**config.mk**
```make
export PLATFORM = ihp-sg13g2
export DESIGN_NAME = irq_ctrl
export DESIGN_NICKNAME = d
export VERILOG_FILES = /design/src/rtl/irq_pkg.sv /design/src/rtl/irq_src.sv /design/src/rtl/irq_ctrl.sv
export SDC_FILE = /design/constraint.sdc
export NUM_CORES = 1
export LEC_CHECK = 0
export BUFFER_PORTS_ARGS = -buffer_cell sg13g2_buf_2
export CAP_MARGIN = 15
export CELL_PAD_IN_SITES_DETAIL_PLACEMENT = 1
export CELL_PAD_IN_SITES_GLOBAL_PLACEMENT = 1
export CORE_AREA = 20 20 83 86
export CTS_CLUSTER_DIAMETER = 50
export CTS_CLUSTER_SIZE = 6
export DETAILED_ROUTE_END_ITERATION = 8
export DIE_AREA = 0 0 103 106
export PLACE_DENSITY = 0.55
export SKIP_CTS_REPAIR_TIMING = 1
export SLEW_MARGIN = 20
export SYNTH_ARGS = -nofsm -noshare
export SYNTH_HDL_FRONTEND = slang
export SYNTH_SLANG_ARGS = --single-unit
export TNS_END_PERCENT = 1
```
**constraint.sdc**
```tcl
create_clock -name clk -period 1.32 [get_ports clk]
set_input_delay 0 -clock clk [delete_from_list [all_inputs] [get_ports clk]]
set_output_delay 0 -clock clk [all_outputs]
set_load 0.02 [all_outputs]
```
**src/rtl/irq_pkg.sv**
```systemverilog
// Shared encodings for the two-source interrupt controller: per-source state
// codes, ack codes and the ack-to-retire decode.
package irq_pkg;

    typedef enum logic [1:0] {
        S_IDLE  = 2'b00,
        S_PEND  = 2'b01,
        S_SERV  = 2'b10,
        S_REARM = 2'b11
    } src_state_t;

    localparam logic [1:0] ACK_NONE = 2'b00;
    localparam logic [1:0] ACK_ONE  = 2'b01;
    localparam logic [1:0] ACK_ZERO = 2'b10;
    localparam logic [1:0] ACK_BOTH = 2'b11;

    // ACK_BOTH retires only source zero; source one stays in service.
    // Acks for bits not currently presented are dropped.
    function automatic logic [1:0] ack_clear(input logic [1:0] active,
                                             input logic [1:0] ack);
        logic [1:0] clr;
        clr = 2'b00;
        if (ack == ACK_ZERO || ack == ACK_BOTH) clr[1] = active[1];
        if (ack == ACK_ONE)                     clr[0] = active[0];
        return clr;
    endfunction

endpackage

```
**src/rtl/irq_src.sv**
```systemverilog
// One interrupt source: optional two-flop synchronizer (IRQ_CTRL_SYNC_EN),
// edge/level detector, per-source FSM and sticky overrun bit.
module irq_src
    import irq_pkg::*;
#(
    parameter logic EDGE = 1'b1
) (
    input  logic clk,
    input  logic s_reset_h,
    input  logic raw,
    input  logic en,
    input  logic grant,
    input  logic ack,
    input  logic ovr_clr,
    output logic req,
    output logic pending,
    output logic overrun
);

    logic       sig;
    logic       prev;
    logic       evt;
    src_state_t state;

`ifdef IRQ_CTRL_SYNC_EN
    logic sync1, sync2;

    always_ff @(posedge clk) begin
        if (s_reset_h) begin
            sync1 <= 1'b0;
            sync2 <= 1'b0;
        end else begin
            sync1 <= raw;
            sync2 <= sync1;
        end
    end

    assign sig = sync2;
`else
    assign sig = raw;
`endif

    assign evt     = EDGE ? (sig & ~prev) : sig;
    // A fresh event from idle can be presented on the same edge it is detected.
    assign req     = en && ((state == S_PEND) || (state == S_IDLE && evt));
    assign pending = (state == S_PEND) || (state == S_SERV);

    always_ff @(posedge clk) begin
        if (s_reset_h) begin
            state   <= S_IDLE;
            prev    <= 1'b0;
            overrun <= 1'b0;
        end else begin
            prev <= sig;
            if (EDGE && evt && (state == S_PEND || (state == S_SERV && !ack)))
                overrun <= 1'b1;
            else if (ovr_clr)
                overrun <= 1'b0;

            case (state)
                S_IDLE:  if (req) state <= grant ? S_SERV : S_PEND;
                S_PEND: begin
                    if (!en)        state <= S_IDLE;
                    else if (grant) state <= S_SERV;
                end
                S_SERV: begin
                    // Ack is retired first, so an edge arriving with it is kept.
                    if (ack) begin
                        if (!EDGE)           state <= S_REARM;
                        else if (evt && en)  state <= S_PEND;
                        else                 state <= S_IDLE;
                    end
                end
                S_REARM: if (!sig) state <= S_IDLE;
                default: state <= S_IDLE;
            endcase
        end
    end

endmodule

```
**src/rtl/irq_ctrl.sv**
```systemverilog
// Two-source interrupt controller top: presentation register with freeze
// until acked, ack decode, two irq_src instances. Sync option: IRQ_CTRL_SYNC_EN.
module irq_ctrl
    import irq_pkg::*;
#(
    parameter logic [1:0] EDGE_MASK = 2'b11
) (
    input  logic       clk,
    input  logic       s_reset_h,
    input  logic [1:0] irq_raw,
    input  logic [1:0] irq_en,
    input  logic [1:0] irq_ack,
    input  logic       irq_ovr_clr,
    output logic [1:0] irq_active,
    output logic [1:0] irq_pending,
    output logic [1:0] irq_overrun
);

    logic [1:0] req;
    logic [1:0] ack_clr;
    logic       idle;

    assign idle    = (irq_active == 2'b00);
    assign ack_clr = ack_clear(irq_active, irq_ack);

    generate
        for (genvar i = 0; i < 2; i++) begin : g_src
            irq_src #(.EDGE(EDGE_MASK[i])) u_src (
                .clk       (clk),
                .s_reset_h (s_reset_h),
                .raw       (irq_raw[i]),
                .en        (irq_en[i]),
                .grant     (idle),
                .ack       (ack_clr[i]),
                .ovr_clr   (irq_ovr_clr),
                .req       (req[i]),
                .pending   (irq_pending[i]),
                .overrun   (irq_overrun[i])
            );
        end
    endgenerate

    // Load only when empty; otherwise the vector can only shrink via acks.
    always_ff @(posedge clk) begin
        if (s_reset_h)  irq_active <= 2'b00;
        else if (idle)  irq_active <= req;
        else            irq_active <= irq_active & ~ack_clr;
    end

endmodule

```
==> results of run 1 <==
-- critical path: stages (launching register included) --
cell and delay, ns:
dfrbpq_1 0.26, nand3b_1 0.14, mux2_1 0.16, a221oi_1 0.18
mux2_1 0.19
-- registers in the layout, summed over array words and instances (netlist names) --
signal and count:
g_src.u_src.overrun 2, g_src.u_src.prev 2, g_src.u_src.state 4, irq_active 2
-- cells in the mapped netlist, types with 2 or more instances --
| cell type | number |
|---|---|
| nor2_1 | 6 |
| o21ai_1 | 6 |
| mux2_1 | 3 |
| nand2b_1 | 5 |
| buf_1 | 4 |
| and2_1 | 2 |
| nor2b_1 | 7 |
| inv_1 | 4 |
| nand3b_1 | 2 |
| a21oi_1 | 7 |
| dfrbpq_1 | 10 |
| or3_1 | 2 |
| nand2_1 | 2 |
| a21o_1 | 2 |
| a22oi_1 | 3 |
| nor3_1 | 4 |
-- power breakdown --
group          switching (mW)  internal [mW]  total, mW
logic                  0.0579         0.0602      0.118
registers              0.0152          0.432      0.447
clock network          0.0607         0.0452      0.106
total                   0.134          0.538      0.672
-- placed cells by master, fill, tap and decap left out, types with 4 or more instances in the layout --
master    instances
a21oi_1           7
buf_2            17
dfrbpq_1         10
inv_1             4
nand2b_1          5
nor2_1            6
nor2b_1           7
nor3_1            4
o21ai_1           6
tiehi            10
-- worst paths after layout --
path | from | to | slack (ns) | cells past startpoint
min | irq_raw[1] | g_src[1].u_src.prev | 0.01 | 2
max | irq_active[0] | g_src[0].u_src.state[0] | 0.28 | 4
max reg2reg | irq_active[0] | g_src[0].u_src.state[0] | 0.28 | 4
min reg2reg | g_src[1].u_src.overrun | g_src[1].u_src.overrun | 0.31 | 2
-- stage by stage --
stage,util (%),hold WS (ns)
finish,35.1,0.0113
global route,35.1,0.00679
CTS,34.3,-0.00590
detailed placement,33.6,0.173
global placement,33.6,0.176
floorplan,-,0.0899
-- area by class of cell --
| cell class | instances | area, µm² |
|---|---|---|
| fill | 284 | 2450 |
| multi-input combinational | 54 | 541 |
| sequential | 10 | 490 |
| timing repair buffer | 18 | 174 |
| tie | 10 | 72.6 |
| clock buffer | 3 | 27.2 |
| inverter | 4 | 21.8 |
-- routing by layer --
layer | track usage (%) | share of wire [%]
Metal2 | 7.17 | 52
Metal3 | 5.13 | 48
Metal4 | 0 | 0
Metal5 | 0 | 0
-- cells by family (layout without fill, tap and decap cells) --
logic type | after synthesis | after routing | share of synthesized area (%)
mux | 3 | 3 | 4.83
simple gates | 32 | 32 | 26.3
buf+inv | 10 | 25 | 7.89
compound gates | 19 | 19 | 16.9
flops | 10 | 10 | 43.5
other cells | 1 | 10 | 0.644
==> impl_metrics.ini, run 1 <==
[finish]
final-instance-count-excl-fill = 99
drive_above_1_share_pct = 17.2
diodes = 0
syn2layout_area_growth_pct = 17.7
fin_area_um2 = 1330
nets = 110

[route]
drc_errors = 0
drtIter0Drc = 10
drt-metal2-wl_mm = 1.11
drt-vias-per-instance = 5.17
totalWireLength_mm = 2.13
antenna_left = 0
wl_metal4_um = 0
wl_metal3_mm = 1.02
routedWlPerCell_um = 21.5
dr.pass1.iters = 3
via_count = 512

[sta]
drv_fanout = 0
min_period_ns = 1.04
finalSetupTns_ns = 0
setup_viol = 0
finalClockSkew_ns = 0.00195
max_freq_mhz = 963
relSlewSlack_pct = 93.4
min_period_over_period_pct = 78.7
rsz0062_at_grt = no
postLayoutSetupSlackWorst_ns = 0.282
worst_pin_slew_ns = 0.166
finalHoldViolations = 0
final-max-slew-violation-count = 0

[die]
die_h_um = 106
core-area_um2 = 3770
fp-row-count = 16
num_io_pins = 15
start_util_pct = 29.9
n_tap_cell = 0
die_x_um = 103
dieArea_um2 = 10900

[pwr]
p_leak_nw = 148
ir_drop_mv = 2.52
p_total_mw = 0.672
p_per_area_nw_per_um2 = 506

[worst_hold_path]
hold_path.class = in2reg

[clocking]
cts_buffers = 3
cts_tree = built
cts.path.max_buffers = 2
cts.sinks = 10
path_clk_slew_ns = 0.06
clk_latency_ns = 0.16
htreeDepth = 1
cts-root-buf = buf_2

[logic_synthesis]
synth.avg_cell_area_um2 = 15.0
synth_ff_type = dfrbpq_1
yosysTopAreaCellShare_pct = 43.5
yosysSeqAreaShare_pct = 43.5
yosys_warnings = 1
yosys-top-cells-area = dfrbpq_1 (43%), a21oi_1 (5.6%), nor2b_1 (5.6%)
synthCells = 75
synth_top_area_cell = dfrbpq_1
syn_area_um2 = 1130
ys_ff_latch = 10
yosys.cell_types.count = 22

[critical_path]
crit_arrival_ns = 1.09
crit_type = reg2reg
cp.required_ns = 1.37
critical_path.startpoint_type = register
worst_setup_path_end_kind = register
cp_max_fo = 7

[placed_design]
hpwl_mm = 1.73
io_buffers = 14
dp_cells = 94
place_area_um2 = 1270
gp_congestion = 0.474
pre_cts_slack_ns = 0.288

[global_route]
grt_first_pass_wirelength_mm = 3.51
grt_usage_pct = 3.01
grt-ovfl-total = 0
grt_pass1_vias = 587
grt_antenna_before_repair = 0
grt_max_degree = 9

[run_status]
status = finished, final reports clean

[flow_run]
drv_cap = 0
No activity file was read; power rests on OpenSTA's default activity.
==> inputs of run 2 (changes only) <==
--- a/config.mk
+++ b/config.mk
@@ -14,7 +14,7 @@
 export CTS_CLUSTER_SIZE = 6
 export DETAILED_ROUTE_END_ITERATION = 8
 export DIE_AREA = 0 0 103 106
-export PLACE_DENSITY = 0.55
+export PLACE_DENSITY = 0.57
 export SKIP_CTS_REPAIR_TIMING = 1
 export SLEW_MARGIN = 20
 export SYNTH_ARGS = -nofsm -noshare
==> constraint.sdc (replaced) <==
create_clock -name clk -period 0.95 [get_ports clk]
set_input_delay 0 -clock clk [delete_from_list [all_inputs] [get_ports clk]]
set_output_delay 0 -clock clk [all_outputs]
set_load 0.02 [all_outputs]
==> run 2 against run 1 <==
Net effect:
- first-iteration DRC count increased to 2.7 times the previous value
- setup slack worse by 0.23 ns
- clock skew decreased by 0.00078 ns
- power up 46%
- maximum frequency up 15%
- clock power increased by 66%
- flip-flop and latch count did not move
- largest cell class unchanged
- highest routed layer is now Metal4
==> impl_metrics.ini, run 2 (synthesis results as in run 1) <==
[placed_design]
hpwl_mm = 1.83
place_area_um2 = 1310
io_buffers = 14
gp_congestion = 0.473
pre_cts_slack_ns = 0.0384

[sta]
relSlewSlack_pct = 92.8
min_period_ns = 0.902
setup_viol = 0
final-max-slew-violation-count = 0
finalHoldViolations = 0
postLayoutSetupSlackWorst_ns = 0.0479
min_period_over_period_pct = 95.0
holdWs_ns = 0.00419
finalSetupTns_ns = 0
rsz0062_at_grt = yes
worst_pin_slew_ns = 0.179
max_freq_mhz = 1110
drv_fanout = 0
finalClockSkew_ns = 0.00118

[critical_path]
r2r_cells = 4
critical_path.startpoint_type = register
crit_type = reg2reg
cp_max_fo = 2
ff2ff_setup_slack_ns = 0.05
cp.required_ns = 1.01
timing.rr.start = irq_active[0]
worst_setup_path_end_kind = register
r2r-end = g_src[0].u_src.state[0]
crit_arrival_ns = 0.96

[global_route]
grt_pass1_vias = 633
gr-usage-metal4_pct = 0
grt_antenna_before_repair = 0
grt_max_degree = 9
use_metal3_pct = 5.20
busiest_layer = Metal2
grt_usage_pct = 3.22
grt-ovfl-total = 0
grt_first_pass_wirelength_mm = 3.79
grt.metal2_usage_pct = 8.09

[route]
wl_metal4_um = 33
via_count = 586
totalWireLength_mm = 2.31
drt-vias-per-instance = 5.48
drc_errors = 0
dr.pass1.iters = 4
routedWlPerCell_um = 21.6
antenna_left = 0
drt-metal2-wl_mm = 1.18
drtIter0Drc = 27
wl_metal3_mm = 1.10

[clocking]
htreeDepth = 1
path_clk_slew_ns = 0.07
cts_buffers = 3
cts_tree = built
cts-root-buf = buf_2
cts.path.max_buffers = 2
clk_latency_ns = 0.17
cts.sinks = 10

[die]
die_h_um = 106
dieArea_um2 = 10900
start_util_pct = 29.9
num_io_pins = 15
n_tap_cell = 0
fp-row-count = 16
die_x_um = 103
core-area_um2 = 3770

[finish]
fin_area_um2 = 1400
regMostFlops = g_src.u_src.state
syn2layout_area_growth_pct = 24.3
fillers = 282
layout_common_cells = buf_2 (20), tiehi (10), dfrbpq_1 (8)
final_common_cell = buf_2
diodes = 0
drive_above_1_share_pct = 21.5
nets = 117
largest_reg_flops = 4

[flow_run]
drv_cap = 0

[pwr]
p_leak_nw = 144
p_per_area_nw_per_um2 = 699
ir_drop_mv = 2.36
p_total_mw = 0.979

[worst_hold_path]
hold_path.class = in2reg
holdPathStages = 2
min_to = g_src[0].u_src.prev
min-delay-start = irq_raw[0]

[run_status]
status = finished, final reports clean
==> run 2: cell count changes in the layout (fill, tap and decap cells not counted) <==
cell,previous run,this run
buf_1,2,7
nor3_2,0,1
dfrbpq_2,0,2
dfrbpq_1,10,8
nor3_1,4,3
buf_2,17,20
==> run 2: power by group <==
part / switching (mW) / total, mW / internal, mW
sequential: 0.0143 / 0.615 / 0.601
combinational: 0.0937 / 0.188 / 0.0939
clock: 0.101 / 0.176 / 0.0749
==> run 2: how the worst max path moves through the flow <==
stage	cells after the start	from	end	slack, ns
after floorplan	4	irq_active[0]	g_src[0].u_src.state[0]	0.02
after global placement	4	irq_active[0]	g_src[0].u_src.state[0]	0.05
after detailed placement	4	irq_active[0]	g_src[0].u_src.state[0]	0.04
after CTS	4	irq_active[0]	g_src[0].u_src.state[0]	0.01
after global routing	4	irq_active[0]	g_src[0].u_src.state[0]	-0.01
final	4	irq_active[0]	g_src[0].u_src.state[0]	0.05
==> run 2: cell type report <==
type	instances	area [µm²]	share of cell area [%]
Sequential cell	10	494	35.2
Multi-Input combinational cell	54	548	39.1
Timing Repair Buffer	25	230	16.5
Inverter	4	21.8	1.55
Clock buffer	4	34.5	2.46
Tie cell	10	72.6	5.18
==> run 2: worst max-delay path, cell delays in order (launching register included) <==
cell and delay, ns:
dfrbpq_2 0.20, nand3b_1 0.10, mux2_1 0.15, a221oi_1 0.16
mux2_1 0.19
==> run 2: per-stage QoR <==
step	util (%)	std cells
after floorplan	-	84
after global placement	34.8	100
after detailed placement	34.8	100
after CTS	35.7	104
after global routing	37.1	107
final	37.1	107
==> run 2: routing by layer <==
metal   part of all wire [%]  vias up
Metal5                     0        -
Metal4                   1.4        0
Metal3                    48       10
Metal2                    51      262
Metal1                     -      314
==> inputs of run 3 (changes only) <==
--- a/config.mk
+++ b/config.mk
@@ -9,11 +9,11 @@
 export CAP_MARGIN = 15
 export CELL_PAD_IN_SITES_DETAIL_PLACEMENT = 1
 export CELL_PAD_IN_SITES_GLOBAL_PLACEMENT = 1
-export CORE_AREA = 20 20 83 86
+export CORE_AREA = 18 18 81 84
 export CTS_CLUSTER_DIAMETER = 50
 export CTS_CLUSTER_SIZE = 6
 export DETAILED_ROUTE_END_ITERATION = 8
-export DIE_AREA = 0 0 103 106
+export DIE_AREA = 0 0 99 102
 export PLACE_DENSITY = 0.57
 export SKIP_CTS_REPAIR_TIMING = 1
 export SLEW_MARGIN = 20
==> run 3 against run 2 <==
Net effect:
- sequential share of layout area shrank 0.62 points
- non-clock buffer count grew 3
- via count grew 1.0%
- clock-buffer cell count is the same
- wire length grew 0.99%
- flip-flop and latch count is the same
- worst hold slack gained 0.033 ns
- sequential power is essentially flat
- critical endpoint unchanged
- largest power group unchanged
==> impl_metrics.ini, run 3 (synthesis results as in run 1) <==
[run_status]
status = finished, final reports clean

[critical_path]
r2r-end = g_src[0].u_src.state[0]
crit_type = reg2reg
crit_arrival_ns = 0.98
critical_path.startpoint_type = register
timing.rr.start = irq_active[0]
r2r_cells = 4
worst_setup_path_end_kind = register
cp.required_ns = 1.02
cp_max_fo = 5
ff2ff_setup_slack_ns = 0.03

[global_route]
busiest_layer = Metal2
grt_first_pass_wirelength_mm = 3.87
grt.metal2_usage_pct = 8.74
gr-usage-metal4_pct = 0
grt_max_degree = 8
grt_usage_pct = 3.57
grt-ovfl-total = 0
grt_antenna_before_repair = 0
use_metal3_pct = 5.80
grt_pass1_vias = 655

[placed_design]
io_buffers = 14
place_area_um2 = 1320
hpwl_mm = 1.83
gp_congestion = 0.471

[route]
totalWireLength_mm = 2.34
antenna_left = 0
routedWlPerCell_um = 21.2
drc_errors = 0
drtIter0Drc = 50
dr.pass1.iters = 2
via_count = 592
drt-vias-per-instance = 5.38

[pwr]
ir_drop_mv = 3.19
switching_share_pct = 21.7
p_sw_mw = 0.213
p_leak_nw = 155
seqPwrFrac_pct = 62.6
clkPwrFrac_pct = 18.4
combPwrFrac_pct = 19.0
intPower_mw = 0.769
p_per_area_nw_per_um2 = 692

[finish]
nets = 120
drive_above_1_share_pct = 18.2
fillers = 317
regMostFlops = g_src.u_src.state
multi_input_area_um2 = 541
layout_common_cells = buf_2 (19), buf_1 (10), tiehi (10)
fin_area_um2 = 1420
final_common_cell = buf_2
diodes = 0
syn2layout_area_growth_pct = 26.1
regArea_um2 = 492
largest_reg_flops = 4

[sta]
finalHoldViolations = 0
min_period_over_period_pct = 96.7
drv_fanout = 0
final-max-slew-violation-count = 0
max_freq_mhz = 1090
setup_viol = 0
min_period_ns = 0.919
finalSetupTns_ns = 0
worst_pin_slew_ns = 0.164
rsz0062_at_grt = yes
finalClockSkew_ns = 0.00304
relSlewSlack_pct = 93.5

[worst_hold_path]
holdPathStages = 4
min-delay-start = irq_ovr_clr
min_to = g_src[1].u_src.overrun
hold_path.class = in2reg

[flow_run]
drv_cap = 0

[clocking]
cts_buffers = 3
cts_tree = built
cts.path.max_buffers = 2
htreeDepth = 1
clk_latency_ns = 0.17
cts.sinks = 10
cts-root-buf = buf_2
path_clk_slew_ns = 0.07

[die]
core-area_um2 = 4010
die_x_um = 99
fp-row-count = 17
n_tap_cell = 0
dieArea_um2 = 10100
start_util_pct = 28.1
die_h_um = 102
num_io_pins = 15
## run 3: cell count changes in the layout (fill, tap and decap cells not counted), sizes merged
| cell | delta |
|---|---|
| buf | +2 |
| dlygate4sd3 | +1 |
## run 3: area by class of cell
class	instances	share of cell area, %
clock buffer	4	2.43
sequential	10	34.6
tie	10	5.11
multi-input combinational	54	38.1
timing repair buffer	28	18.3
inverter	4	1.53
## run 3: worst max path at each step
stage	startpoint	endpoint	slack, ns	cells past startpoint
final	irq_active[0]	g_src[0].u_src.state[0]	0.03	4
after global routing	irq_active[0]	g_src[0].u_src.state[0]	-0.05	4
after CTS	irq_active[0]	g_src[0].u_src.state[0]	-0.01	4
after detailed placement	irq_active[0]	g_src[0].u_src.state[0]	0.005	4
after global placement	irq_active[0]	g_src[0].u_src.state[0]	0.04	4
after floorplan	irq_active[0]	g_src[0].u_src.state[0]	0.02	4
## run 3: power by group through the flow
stage / Sequential [mW] / Clock [mW] / Combinational (mW)
2_1_floorplan: 0.630 / 0 / 0.122
3_3_place_gp: 0.627 / 0 / 0.178
3_5_place_dp: 0.627 / 0 / 0.178
4_1_cts: 0.615 / 0.190 / 0.179
5_1_grt: 0.616 / 0.208 / 0.210
6_report: 0.615 / 0.181 / 0.187
## run 3: metal layers
layer / routed length (µm) / part of all wire [%]
Metal3: 1070 / 46
Metal5: 0 / 0
Metal4: 7 / 0.30
Metal2: 1260 / 54
## run 3: critical path: stages (launching register included)
cell and delay [ns]:
dfrbpq_2 0.22, nand3b_1 0.10, mux2_1 0.14, a221oi_1 0.16, mux2_1 0.19
## run 3: stage by stage
step / instances / setup WS (ns) / total power, mW / util (%) / hold WS, ns
6_report: 110 / 0.0315 / 0.982 / 35.4 / 0.0372
5_1_grt: 110 / -0.0536 / 1.03 / 35.4 / 0.0374
4_1_cts: 105 / -0.0123 / 0.984 / 33.8 / -0.0227
3_5_place_dp: 101 / 0.00518 / 0.805 / 32.9 / 0.169
3_3_place_gp: 101 / 0.0429 / 0.805 / 32.9 / 0.158
2_1_floorplan: 84 / 0.0152 / 0.752 / - / 0.0899
